$ cat src/rtl/alu_req_arbiter.sv
// Four-requester round-robin arbiter for a serial-command ALU: latches the winner's operands,
// issues A/B/GO on the command bus, waits for completion and returns a one-cycle response.
// Optional WAIT timeout: define ALU_ARB_TIMEOUT_EN.
module alu_req_arbiter #(
  parameter int unsigned DATA_WIDTH     = 8,
  parameter int unsigned TIMEOUT_CYCLES = 16
) (
  input  logic                    clk,
  input  logic                    reset_n,
  input  logic [3:0]              req,
  input  logic [7:0]              req_opcode,
  input  logic [4*DATA_WIDTH-1:0] req_a,
  input  logic [4*DATA_WIDTH-1:0] req_b,
  output logic [3:0]              grant,
  output logic                    busy,
  output logic                    resp_valid,
  output logic [1:0]              resp_id,
  output logic [DATA_WIDTH-1:0]   resp_result,
  output logic                    resp_overflow,
  output logic                    resp_error,
  output logic                    alu_opcode_valid,
  output logic                    alu_opcode,
  output logic [DATA_WIDTH-1:0]   alu_data,
  input  logic                    alu_done,
  input  logic [DATA_WIDTH-1:0]   alu_result,
  input  logic                    alu_overflow
);

  typedef enum logic [2:0] {
    StIdle,
    StIssueA,
    StIssueB,
    StIssueGo,
    StWait,
    StResp
  } state_e;

  state_e                  state_q;
  logic [1:0]              last_q;
  logic                    op_b_q;
  logic [DATA_WIDTH-1:0]   b_q;

  logic                    win_found;
  logic [1:0]              win_idx;
  logic [1:0]              cand;
  logic [1:0]              win_op;
  logic [DATA_WIDTH-1:0]   win_a;
  logic [DATA_WIDTH-1:0]   win_b;

`ifdef ALU_ARB_TIMEOUT_EN
  localparam int unsigned CntW = $clog2(TIMEOUT_CYCLES + 1);
  logic [CntW-1:0] cnt_q;
  logic            err_q;
  assign resp_error = err_q;
`else
  assign resp_error = 1'b0;
`endif

  // Round-robin search starting just after the previous winner.
  always_comb begin
    win_found = 1'b0;
    win_idx   = last_q;
    cand      = last_q;
    for (int k = 1; k <= 4; k++) begin
      cand = last_q + 2'(k);
      if (!win_found && req[cand]) begin
        win_found = 1'b1;
        win_idx   = cand;
      end
    end
  end

  assign win_op = req_opcode[2*int'(win_idx) +: 2];
  assign win_a  = req_a[DATA_WIDTH*int'(win_idx) +: DATA_WIDTH];
  assign win_b  = req_b[DATA_WIDTH*int'(win_idx) +: DATA_WIDTH];

  always_ff @(posedge clk or negedge reset_n) begin
    if (!reset_n) begin
      state_q          <= StIdle;
      last_q           <= 2'd3;
      op_b_q           <= 1'b0;
      b_q              <= '0;
      grant            <= 4'b0;
      busy             <= 1'b0;
      resp_valid       <= 1'b0;
      resp_id          <= 2'd0;
      resp_result      <= '0;
      resp_overflow    <= 1'b0;
      alu_opcode_valid <= 1'b0;
      alu_opcode       <= 1'b0;
      alu_data         <= '0;
`ifdef ALU_ARB_TIMEOUT_EN
      cnt_q            <= '0;
      err_q            <= 1'b0;
`endif
    end else begin
      unique case (state_q)
        StIdle: begin
          if (win_found) begin
            state_q          <= StIssueA;
            last_q           <= win_idx;
            grant            <= 4'b0001 << win_idx;
            busy             <= 1'b1;
            op_b_q           <= win_op[1];
            b_q              <= win_b;
            // Operand A goes straight onto the bus; it is never needed again.
            alu_opcode_valid <= 1'b1;
            alu_opcode       <= win_op[0];
            alu_data         <= win_a;
          end
        end
        StIssueA: begin
          state_q    <= StIssueB;
          alu_opcode <= op_b_q;
          alu_data   <= b_q;
        end
        StIssueB: begin
          state_q    <= StIssueGo;
          alu_opcode <= 1'b0;
          alu_data   <= '0;
        end
        StIssueGo: begin
          state_q          <= StWait;
          alu_opcode_valid <= 1'b0;
`ifdef ALU_ARB_TIMEOUT_EN
          cnt_q            <= '0;
`endif
        end
        StWait: begin
          if (alu_done) begin
            state_q       <= StResp;
            resp_valid    <= 1'b1;
            resp_id       <= last_q;
            resp_result   <= alu_result;
            resp_overflow <= alu_overflow;
`ifdef ALU_ARB_TIMEOUT_EN
            err_q         <= 1'b0;
          end else if (cnt_q == CntW'(TIMEOUT_CYCLES - 1)) begin
            state_q       <= StResp;
            resp_valid    <= 1'b1;
            resp_id       <= last_q;
            resp_result   <= '0;
            resp_overflow <= 1'b0;
            err_q         <= 1'b1;
          end else begin
            cnt_q         <= cnt_q + 1'b1;
`endif
          end
        end
        StResp: begin
          state_q       <= StIdle;
          grant         <= 4'b0;
          busy          <= 1'b0;
          resp_valid    <= 1'b0;
          resp_id       <= 2'd0;
          resp_result   <= '0;
          resp_overflow <= 1'b0;
`ifdef ALU_ARB_TIMEOUT_EN
          err_q         <= 1'b0;
`endif
        end
        default: state_q <= StIdle;
      endcase
    end
  end

endmodule

$ cat config.mk
export PLATFORM = asap7
export DESIGN_NAME = alu_req_arbiter
export DESIGN_NICKNAME = d
export VERILOG_FILES = /design/src/rtl/alu_req_arbiter.sv
export SDC_FILE = /design/constraint.sdc
export NUM_CORES = 1
export LEC_CHECK = 0
export BUFFER_PORTS_ARGS = -buffer_cell BUFx2_ASAP7_75t_R
export CAP_MARGIN = 20
export CORE_ASPECT_RATIO = 1.4
export CORE_MARGIN = 2
export CORE_UTILIZATION = 41
export CORNER = WC
export DETAILED_ROUTE_END_ITERATION = 8
export HOLD_SLACK_MARGIN = 10.0
export PLACE_DENSITY = 0.72
export SYNTH_ARGS = -nofsm -noshare
export SYNTH_HDL_FRONTEND = slang
export SYNTH_SLANG_ARGS = --single-unit
$ cat constraint.sdc
# times in ps, capacitances in fF
create_clock -name clk -period 420 [get_ports clk]
set_clock_uncertainty 20 [all_clocks]
set_input_delay 21 -clock clk [delete_from_list [all_inputs] [get_ports clk]]
set_output_delay 21 -clock clk [all_outputs]
set_load 1 [all_outputs]
==> run metrics, run 1 <==
I/O pins 116; most frequent cells in the layout BUFx2 (156), AND3x1 (87), INVx1 (42), DFFASRHQNx1 (41), TIEHIx1 (41); DR WL/cell 1.95 µm; Synth Warn # 1; CTS clk-pin slew, worst paths 38 ps; Max Fclk 2070 MHz; vias per cell 6.17; Diodes inserted 0; clk buf depth 2; fraction of layout cells with a size suffix above 1 0.433; failing checks negative setup slack; critical-path cell with the highest stage delay DFFASRHQNx1; Die Area 189 µm²; CTS root buf BUFx4; vias in the first global route 3,511; final period utilization 1.15; post-DP HPWL 878 µm; CP max FO 36; CP Class register to register; max-cap viol count 0; die height 15.5 µm; CP arrival 540 ps; core region area 89.7 µm²; number of synthesized register bits 41; pin count of the biggest net entering global routing 37; total global-route track usage 0.0703; relative slew slack 0.413; later-pin clock latency in the skew report 81 ps; Switch Pwr 253 µW; Power Dens Cells 12,200 nW/µm²; CTS tree built; CTS Sinks 41; most frequent CP cell AND3x1; combinational share of power 0.645; Power Internal 411 µW; DIE WIDTH 12.2 µm; WL final 1130 µm; First DRT Iteration DRCs 90; # rows 41; LEAKAGE 0.555 µW; M4 Resource Use GR 0.0297; fill cell count 520; PortBufs 114; Clock power frac 0.094; GR Layer Usage M2 0.131; Synth top area share 0.403; endpoint class of the critical path register; RSZ-0062 raised after global routing true; Worst Max-Slew Pin Slew 188 ps; main area contributors after synthesis DFFASRHQNx1 (40%), AND3x1 (20%), OA21x2 (6.4%); crit path buf inv count 3; Core Util, Final 0.607; remaining antenna violation count 0; clock buffer count from CTS 5; worst slack, placed -50.7 ps; DRT Pass-1 Iters 4; final period demand of the worst path 483 ps; outcome finished, violations left; DRC violations left 0; Slew Viols, Final 0; sw frac 0.381; Final WS setup -62.8 ps; GR peak layer M3; first-pass GRT wire length 1740 µm; vias 3,574; synthesis-to-layout area growth 41.4%; sequential area share after synthesis 0.403; Post-Synthesis Cells 308; Synth cell types 23; R2R setup slack -63 ps; cells along the critical path BUFx3 > INVx2 > AND3x1 > AOI221x1 > BUFx6f > AND3x1 > OR4x1 > OA21x2; Crit path max-delay family simple AND/OR/NAND/NOR gates; max incr delay on CP 117 ps; gr ovfl total 0; Worst EP required 477 ps; Synth Cell Area 38.5 µm²; Max VDD drop 3.64 mV; cell taking the most area after synthesis DFFASRHQNx1; crit path launch type register; M3 GRT Util 0.140; starting density of the core 0.430; fin nets 584; mean post-synth cell area 0.125 µm²; Sequential Power Share 0.261; final setup vio count 18; commonest non-fill, non-tap cell in the layout BUFx2; CTS HTree Levels 2; Total Neg Setup Slack -995 ps; Hold WC Path Type input port to asynchronous set/reset pin; Final GP Congestion 0.566; Final Hold Viols 0
-- layout make-up --
type | instances | area, µm² | area share
timing repair buffer | 172 | 13.4 | 0.246
multi-input combinational | 191 | 18.4 | 0.338
clock inverter | 1 | 0.102 | 0.00187
sequential | 41 | 15.5 | 0.285
inverter | 43 | 1.90 | 0.0348
tap | 82 | 2.39 | 0.0439
clock buffer | 7 | 0.889 | 0.0163
tie | 42 | 1.84 | 0.0337
-- final timing paths --
| check | from | to | cells past startpoint |
|---|---|---|---|
| setup / recovery | last_q[1] | alu_data[7] | 8 |
| hold / removal | reset_n | alu_data[5] | 5 |
| setup reg to reg | last_q[1] | alu_data[7] | 8 |
| hold reg to reg | b_q[5] | alu_data[5] | 2 |
| max in group asynchronous | reset_n | last_q[0] | 5 |
| min in group clk | req_a[29] | alu_data[5] | 4 |
-- per-stage QoR --
step / hold slack [ps] / cell area (µm²) / power (µW) / instances
3_5_place_dp: 38.0 / 50.4 / 577 / 534
6_report: 15.4 / 54.5 / 665 / 579
4_1_cts: 14.3 / 54.4 / 663 / 579
5_1_grt: 16.9 / 54.5 / 692 / 579
3_3_place_gp: 37.8 / 50.4 / 573 / 534
2_1_floorplan: -41.8 / 40.8 / 517 / 348
-- per-layer routing --
layer | wire (µm) | vias up
M7 | 0 | -
M6 | 0 | 2
M5 | 111 | 2
M4 | 123 | 70
M3 | 525 | 251
M2 | 370 | 1849
M1 | - | 1400
-- synthesized netlist by cell type --
master       number
BUFx2            21
INVx1            43
BUFx12f           1
AND3x1           87
XOR2x2            1
BUFx6f            3
AO22x1            1
BUFx3             6
AO21x1           24
OR3x1             4
OR4x1            10
AO32x1            4
OR5x1             9
TIEHIx1           1
DFFASRHQNx1      41
OA21x2           24
AND2x2            7
AOI221x1          1
NAND2x1           5
OAI21x1          12
AO221x1           1
AOI21x1           1
TIELOx1           1
-- kinds of logic after synthesis --
logic type	synth area share
simple gates	0.288
buf+inv	0.120
compound gates	0.182
flops	0.403
other cells	0.00227
xor+xnor	0.00416
-- worst reg2reg max path, stage by stage (launching register included) --
cell and delay [ps]:
DFFASRHQNx1 117, BUFx3 45, INVx2 16, AND3x1 44, AOI221x1 32, BUFx6f 52
AND3x1 48, OR4x1 64, OA21x2 40
-- state kept, by name, indices dropped and copies added, names as in the netlist, 2 cells and up --
signal and cells:
alu_data 8, b_q 8, resp_result 8, grant 4, state_q 3, last_q 2
resp_id 2
-- power groups by stage --
stage	combinational [µW]	clock (µW)	sequential (µW)
floorplan	347	0	170
global placement	397	0	176
detailed placement	401	0	177
CTS	427	62.8	174
global route	451	65.2	176
finish	429	62.3	174
-- repair_timing --
action	CTS	global route
setup buffers	2	0
hold buffers	33	0
cloned	2	0
endpoints found under the setup margin	18	18
endpoints found under the hold margin	36	0
resized for setup	7	2
pin swaps	7	3
No activity file was read; power rests on OpenSTA's default activity.
==> run 2, diff against run 1 <==
--- a/config.mk
+++ b/config.mk
@@ -17,3 +17,4 @@
 export SYNTH_ARGS = -nofsm -noshare
 export SYNTH_HDL_FRONTEND = slang
 export SYNTH_SLANG_ARGS = --single-unit
+export TNS_END_PERCENT = 50
==> run metrics, run 2 (same netlist as run 1, synthesis figures left out) <==
total global-route track usage 0.0706 (+0.000287); Final Instance Area 53.9 µm² (-0.96%); failing checks negative setup slack; fin nets 585 (+0.17%); CTS HTree Levels 2 (unchanged); CTS root buf BUFx4; clock buffer count from CTS 5 (unchanged); cells along the critical path BUFx3 > AND2x4 > AO21x1 > AO221x2 > BUFx6f > AND3x1 > OR4x1 > OA21x2; remaining antenna violation count 0 (unchanged); Final GP Congestion 0.555 (-1.9%); final setup vio count 22 (+4); Hold WC Path Type input port to asynchronous set/reset pin; crit path launch type register; # rows 41 (unchanged); post-DP HPWL 884 µm (+0.73%); critical-path cell with the highest stage delay DFFASRHQNx1; Crit path max-delay family compound AO/OA/AOI/OAI gates; CP max FO 20 (-44%); DRC violations left 0 (unchanged); final period demand of the worst path 473 ps (-9.93 ps); DRT Pass-1 Iters 2 (-2); synthesis-to-layout area growth 40.0%; Final WS setup -52.8 ps (+9.93 ps); R2R setup slack -53 ps (+10 ps); Worst EP required 478 ps (about the same); I/O pins 116 (unchanged); First DRT Iteration DRCs 81 (-10%); vias per cell 6.26 (+1.4%); Diodes inserted 0 (unchanged); endpoint class of the critical path register; Worst Max-Slew Pin Slew 167 ps (-20.3 ps); CTS tree built; die height 15.5 µm (unchanged); Power Dens Cells 12,000 nW/µm² (-1.9%); core region area 89.7 µm² (unchanged); placed instance count 537 (+0.56%); final period utilization 1.13 (-0.0236); WL final 1120 µm (-1.3%); biggest regs alu_data (8), b_q (8), resp_result (8); Die Area 189 µm² (unchanged); LEAKAGE 0.543 µW (-2.3%); pin count of the biggest net entering global routing 24 (-35%); Max VDD drop 3.38 mV (-7.1%); CTS Sinks 41 (unchanged); worst hold slack 20.7 ps (+5.38 ps); commonest non-fill, non-tap cell in the layout BUFx2; fill cell count 522 (+0.38%); max incr delay on CP 99 ps (-18 ps); Slew Viols, Final 0 (unchanged); Total Power 646 µW (-2.9%); placed cell area 50.6 µm² (+0.46%); max-cap viol count 0 (unchanged); relative slew slack 0.477 (+0.0635); Top Metal Used M5; Layout Cells excl Fill 578 (-0.17%); M2 WL 386 µm (+4.3%); DR WL/cell 1.93 µm (-1.2%); DIE WIDTH 12.2 µm (unchanged); vias in the first global route 3,481 (-0.85%); vias 3,616 (+1.2%); Total Neg Setup Slack -819 ps (+176 ps); CP arrival 530 ps (-9 ps); later-pin clock latency in the skew report 80 ps (about the same); Final Hold Viols 0 (unchanged); outcome finished, violations left; starting density of the core 0.430 (unchanged); gr ovfl total 0 (unchanged); M3 wire length 509 µm (-3.0%); CTS clk-pin slew, worst paths 33 ps (-5 ps); RSZ-0062 raised after global routing true; first-pass GRT wire length 1750 µm (+0.63%); clk buf depth 2 (unchanged); CP Class register to register; fraction of layout cells with a size suffix above 1 0.431 (-0.00114); Max Fclk 2110 MHz (+2.1%); DR WL M4 116 µm (-5.7%); most frequent cells in the layout BUFx2 (159), AND3x1 (87), INVx1 (42), DFFASRHQNx1 (41), TIEHIx1 (41); PortBufs 114 (unchanged); crit path buf inv count 2 (-1)
-- run 2: cell count changes in the layout (fill, tap and decap cells not counted), sizes merged --
cell / delta
INV: -1
-- run 2: stage by stage --
step | util | setup slack, ps
final | 0.602 | -52.8
after global routing | 0.602 | -61.7
after CTS | 0.602 | -45.8
after detailed placement | 0.565 | -58.4
after global placement | 0.565 | -50.1
after floorplan | - | -31.9
-- run 2: cell type report --
class,instances,area (µm²),share of cell area
multi-input cells,191,18.3,0.340
flip-flops and latches,41,15.5,0.288
inverters,43,1.90,0.0351
tie cells,42,1.84,0.0341
clock buffers,6,0.714,0.0132
well taps,82,2.39,0.0443
repair buffers,173,13.2,0.245
-- run 2: what timing repair did --
item / 4_1_cts / 5_1_grt
gates resized for setup: 2 / 0
hold buffers: 33 / 0
cloned: 0 / 0
endpoints found under the hold margin: 33 / 0
pin swaps: 12 / 1
setup endpoints to repair: 22 / 22
setup buffers: 2 / 0
-- run 2: worst reg2reg max path, delay by kind of cell (launching register included) --
kind / cells / stage delay [ps]
flip-flops: 1 / 99
buffers and inverters: 2 / 83
AND/OR/NAND/NOR: 3 / 129
AO/OA/AOI/OAI: 3 / 140
-- run 2: final timing paths --
check / startpoint / to / cells past startpoint
min in group clk: req_a[27] / alu_data[3] / 4
min: reset_n / alu_data[0] / 5
max reg2reg: last_q[1] / alu_data[1] / 8
max in group asynchronous: reset_n / last_q[1] / 5
max: last_q[1] / alu_data[1] / 8
min reg2reg: b_q[6] / alu_data[6] / 2
-- run 2: power breakdown --
part	internal [µW]	switching, µW	total, µW
Combinational	226	197	423
Sequential	149	22.8	172
Clock	24.7	26.6	51.3
-- run 2: layer usage --
layer / vias to the layer above / track usage
M7: - / 0
M6: 0 / 0
M4: 65 / 0.0309
M1: 1400 / -
M5: 0 / 0.0425
M3: 250 / 0.137
M2: 1901 / 0.137
==> run 3, diff against run 2 <==
--- a/config.mk
+++ b/config.mk
@@ -5,15 +5,14 @@
 export SDC_FILE = /design/constraint.sdc
 export NUM_CORES = 1
 export LEC_CHECK = 0
-export BUFFER_PORTS_ARGS = -buffer_cell BUFx2_ASAP7_75t_R
 export CAP_MARGIN = 20
 export CORE_ASPECT_RATIO = 1.4
 export CORE_MARGIN = 2
 export CORE_UTILIZATION = 41
 export CORNER = WC
 export DETAILED_ROUTE_END_ITERATION = 8
+export DONT_BUFFER_PORTS = 1
 export HOLD_SLACK_MARGIN = 10.0
-export PLACE_DENSITY = 0.72
 export SYNTH_ARGS = -nofsm -noshare
 export SYNTH_HDL_FRONTEND = slang
 export SYNTH_SLANG_ARGS = --single-unit
==> constraint.sdc (replaced) <==
# times in ps, capacitances in fF
create_clock -name clk -period 435 [get_ports clk]
set_clock_uncertainty 20 [all_clocks]
set_input_delay 21.75 -clock clk [delete_from_list [all_inputs] [get_ports clk]]
set_output_delay 21.75 -clock clk [all_outputs]
set_load 1 [all_outputs]
==> run metrics, run 3 (same netlist as run 1, synthesis figures left out) <==
Power Internal 362 µW (-9.3%); DRC violations left 0 (unchanged); remaining antenna violation count 0 (unchanged); vias in the first global route 3,275 (-5.9%); PortBufs 0 (-100%); CTS clk-pin slew, worst paths 35 ps (+3 ps); crit path launch type register; gr ovfl total 0 (unchanged); biggest regs alu_data (8), b_q (8), resp_result (8); DR WL/cell 2.14 µm (+11%); Slew Viols, Final 0 (unchanged); placed cell area 41.7 µm² (-18%); critical-path cell with the highest stage delay DFFASRHQNx1; R2R setup slack -29 ps (+23 ps); endpoint class of the critical path register; reg2reg path depth 7 (-1); DRT Pass-1 Iters 4 (+2); starting density of the core 0.430 (unchanged); vias 3,521 (-2.6%); worst reg2reg endpoint b_q[5]; core region area 89.7 µm² (unchanged); later-pin clock latency in the skew report 82 ps (+2 ps); Max VDD drop 3.07 mV (-9.3%); Total Neg Setup Slack -431 ps (+388 ps); die height 15.5 µm (unchanged); Final Instance Area 51.3 µm² (-4.9%); final setup vio count 18 (-18%); CP max FO 26 (+30%); Diodes inserted 0 (unchanged); Die Area 189 µm² (unchanged); Worst EP required 493 ps (+15 ps); max incr delay on CP 121 ps (+22 ps); pin count of the biggest net entering global routing 42 (+75%); Max Fclk 2150 MHz (+1.8%); Core Util, Final 0.572 (-0.0298); failing checks negative setup slack; # rows 41 (unchanged); Power Dens Cells 11,700 nW/µm² (-2.4%); hold_sp req_a[8]; CTS root buf BUFx4; Final Hold Viols 0 (unchanged); CTS Sinks 41 (unchanged); Crit path max-delay family simple AND/OR/NAND/NOR gates; clock buffer count from CTS 5 (unchanged); total global-route track usage 0.0700 (-0.000552); Sequential Power Share 0.277 (+0.011); DIE WIDTH 12.2 µm (unchanged); Final WS setup -29.4 ps (+23.5 ps); relative slew slack 0.490 (+0.0132); final period utilization 1.07 (-0.0583); Switch Pwr 237 µW (-3.9%); first-pass GRT wire length 1720 µm (-1.5%); Hold Path Depth 3; RSZ-0062 raised after global routing true; Total Power 599 µW (-7.2%); I/O pins 116 (unchanged); commonest non-fill, non-tap cell in the layout BUFx2; clk buf depth 2 (unchanged); max-cap viol count 0 (unchanged); crit path buf inv count 1 (-1); worst r2r src last_q[1]; vias per cell 6.53 (+4.4%); LEAKAGE 0.499 µW (-8.0%); synthesis-to-layout area growth 33.1%; CP arrival 522 ps (-8 ps); fraction of layout cells with a size suffix above 1 0.383 (-0.0485); CTS tree built; most frequent cells in the layout BUFx2 (120), AND3x1 (87), INVx1 (43), DFFASRHQNx1 (41), TIEHIx1 (41); CTS HTree Levels 2 (unchanged); Clock power frac 0.091 (+0.012); fin nets 544 (-7.0%); outcome finished, violations left; Worst Max-Slew Pin Slew 163 ps (-4.22 ps); WL final 1160 µm (+3.6%); post-DP HPWL 815 µm (-7.8%); CP Class register to register; Final GP Congestion 0.555 (about the same); First DRT Iteration DRCs 95 (+17%); sw frac 0.395 (+0.0139); cells along the critical path AND2x4 > AO21x1 > AO221x2 > BUFx12f > AND3x1 > OR5x1 > OA21x2; Hold WC Path Type input port to register; combinational share of power 0.632 (-0.023); final period demand of the worst path 464 ps (-8.47 ps); Hold EP alu_data[0]
-- run 3: power by group through the flow --
stage                     combinational, µW  sequential [µW]  clock (µW)
after floorplan                         328              165           0
after global placement                  345              168           0
after detailed placement                347              169           0
after CTS                               376              166        55.9
after global routing                    397              169        58.4
final                                   378              166        54.8
-- run 3: routing by layer --
layer  vias to the layer above  GRT usage  routed length, µm
M1                        1320          -                  -
M3                         288      0.129                508
M2                        1845      0.132                372
M4                          66     0.0467                184
M6                           0          0                  0
M5                           2     0.0406                 90
M7                           -          0                  0
-- run 3: worst min-delay path: cells and delay by family --
kind	cells	cell delay, ps
AND/OR/NAND/NOR	2	78
AO/OA/AOI/OAI	1	39
-- run 3: cell type report --
type / instances / area (µm²)
sequential: 41 / 15.5
inverter: 43 / 1.88
clock inverter: 2 / 0.146
fill: 451 / 38.4
multi-input combinational: 191 / 18.4
timing repair buffer: 132 / 10.4
clock buffer: 6 / 0.714
tie: 42 / 1.84
tap: 82 / 2.39
-- run 3: stage by stage --
stage	std cells	hold slack [ps]	worst slack, ps
2_1_floorplan	348	-41.1	-16.9
4_1_cts	525	0.658	-27.3
5_1_grt	539	10.4	-40.7
6_report	539	9.76	-29.4
3_5_place_dp	415	-32.0	-33.8
3_3_place_gp	415	-31.9	-30.3
-- run 3: what timing repair did --
item | CTS | global route
setup buffers | 1 | 0
hold endpoints to repair | 73 | 14
pin swaps | 2 | 1
setup endpoints to repair | 18 | 21
hold buffers | 101 | 14
-- run 3: how the worst max path moves through the flow --
stage                          from          end  slack, ps  cells past startpoint
after floorplan           last_q[1]  alu_data[0]        -17                      9
after global placement    last_q[1]       b_q[5]        -30                      7
after detailed placement  last_q[1]       b_q[5]        -34                      7
after CTS                 last_q[1]       b_q[5]        -27                      7
after global routing      last_q[1]       b_q[5]        -41                      7
final                     last_q[1]       b_q[5]        -29                      7
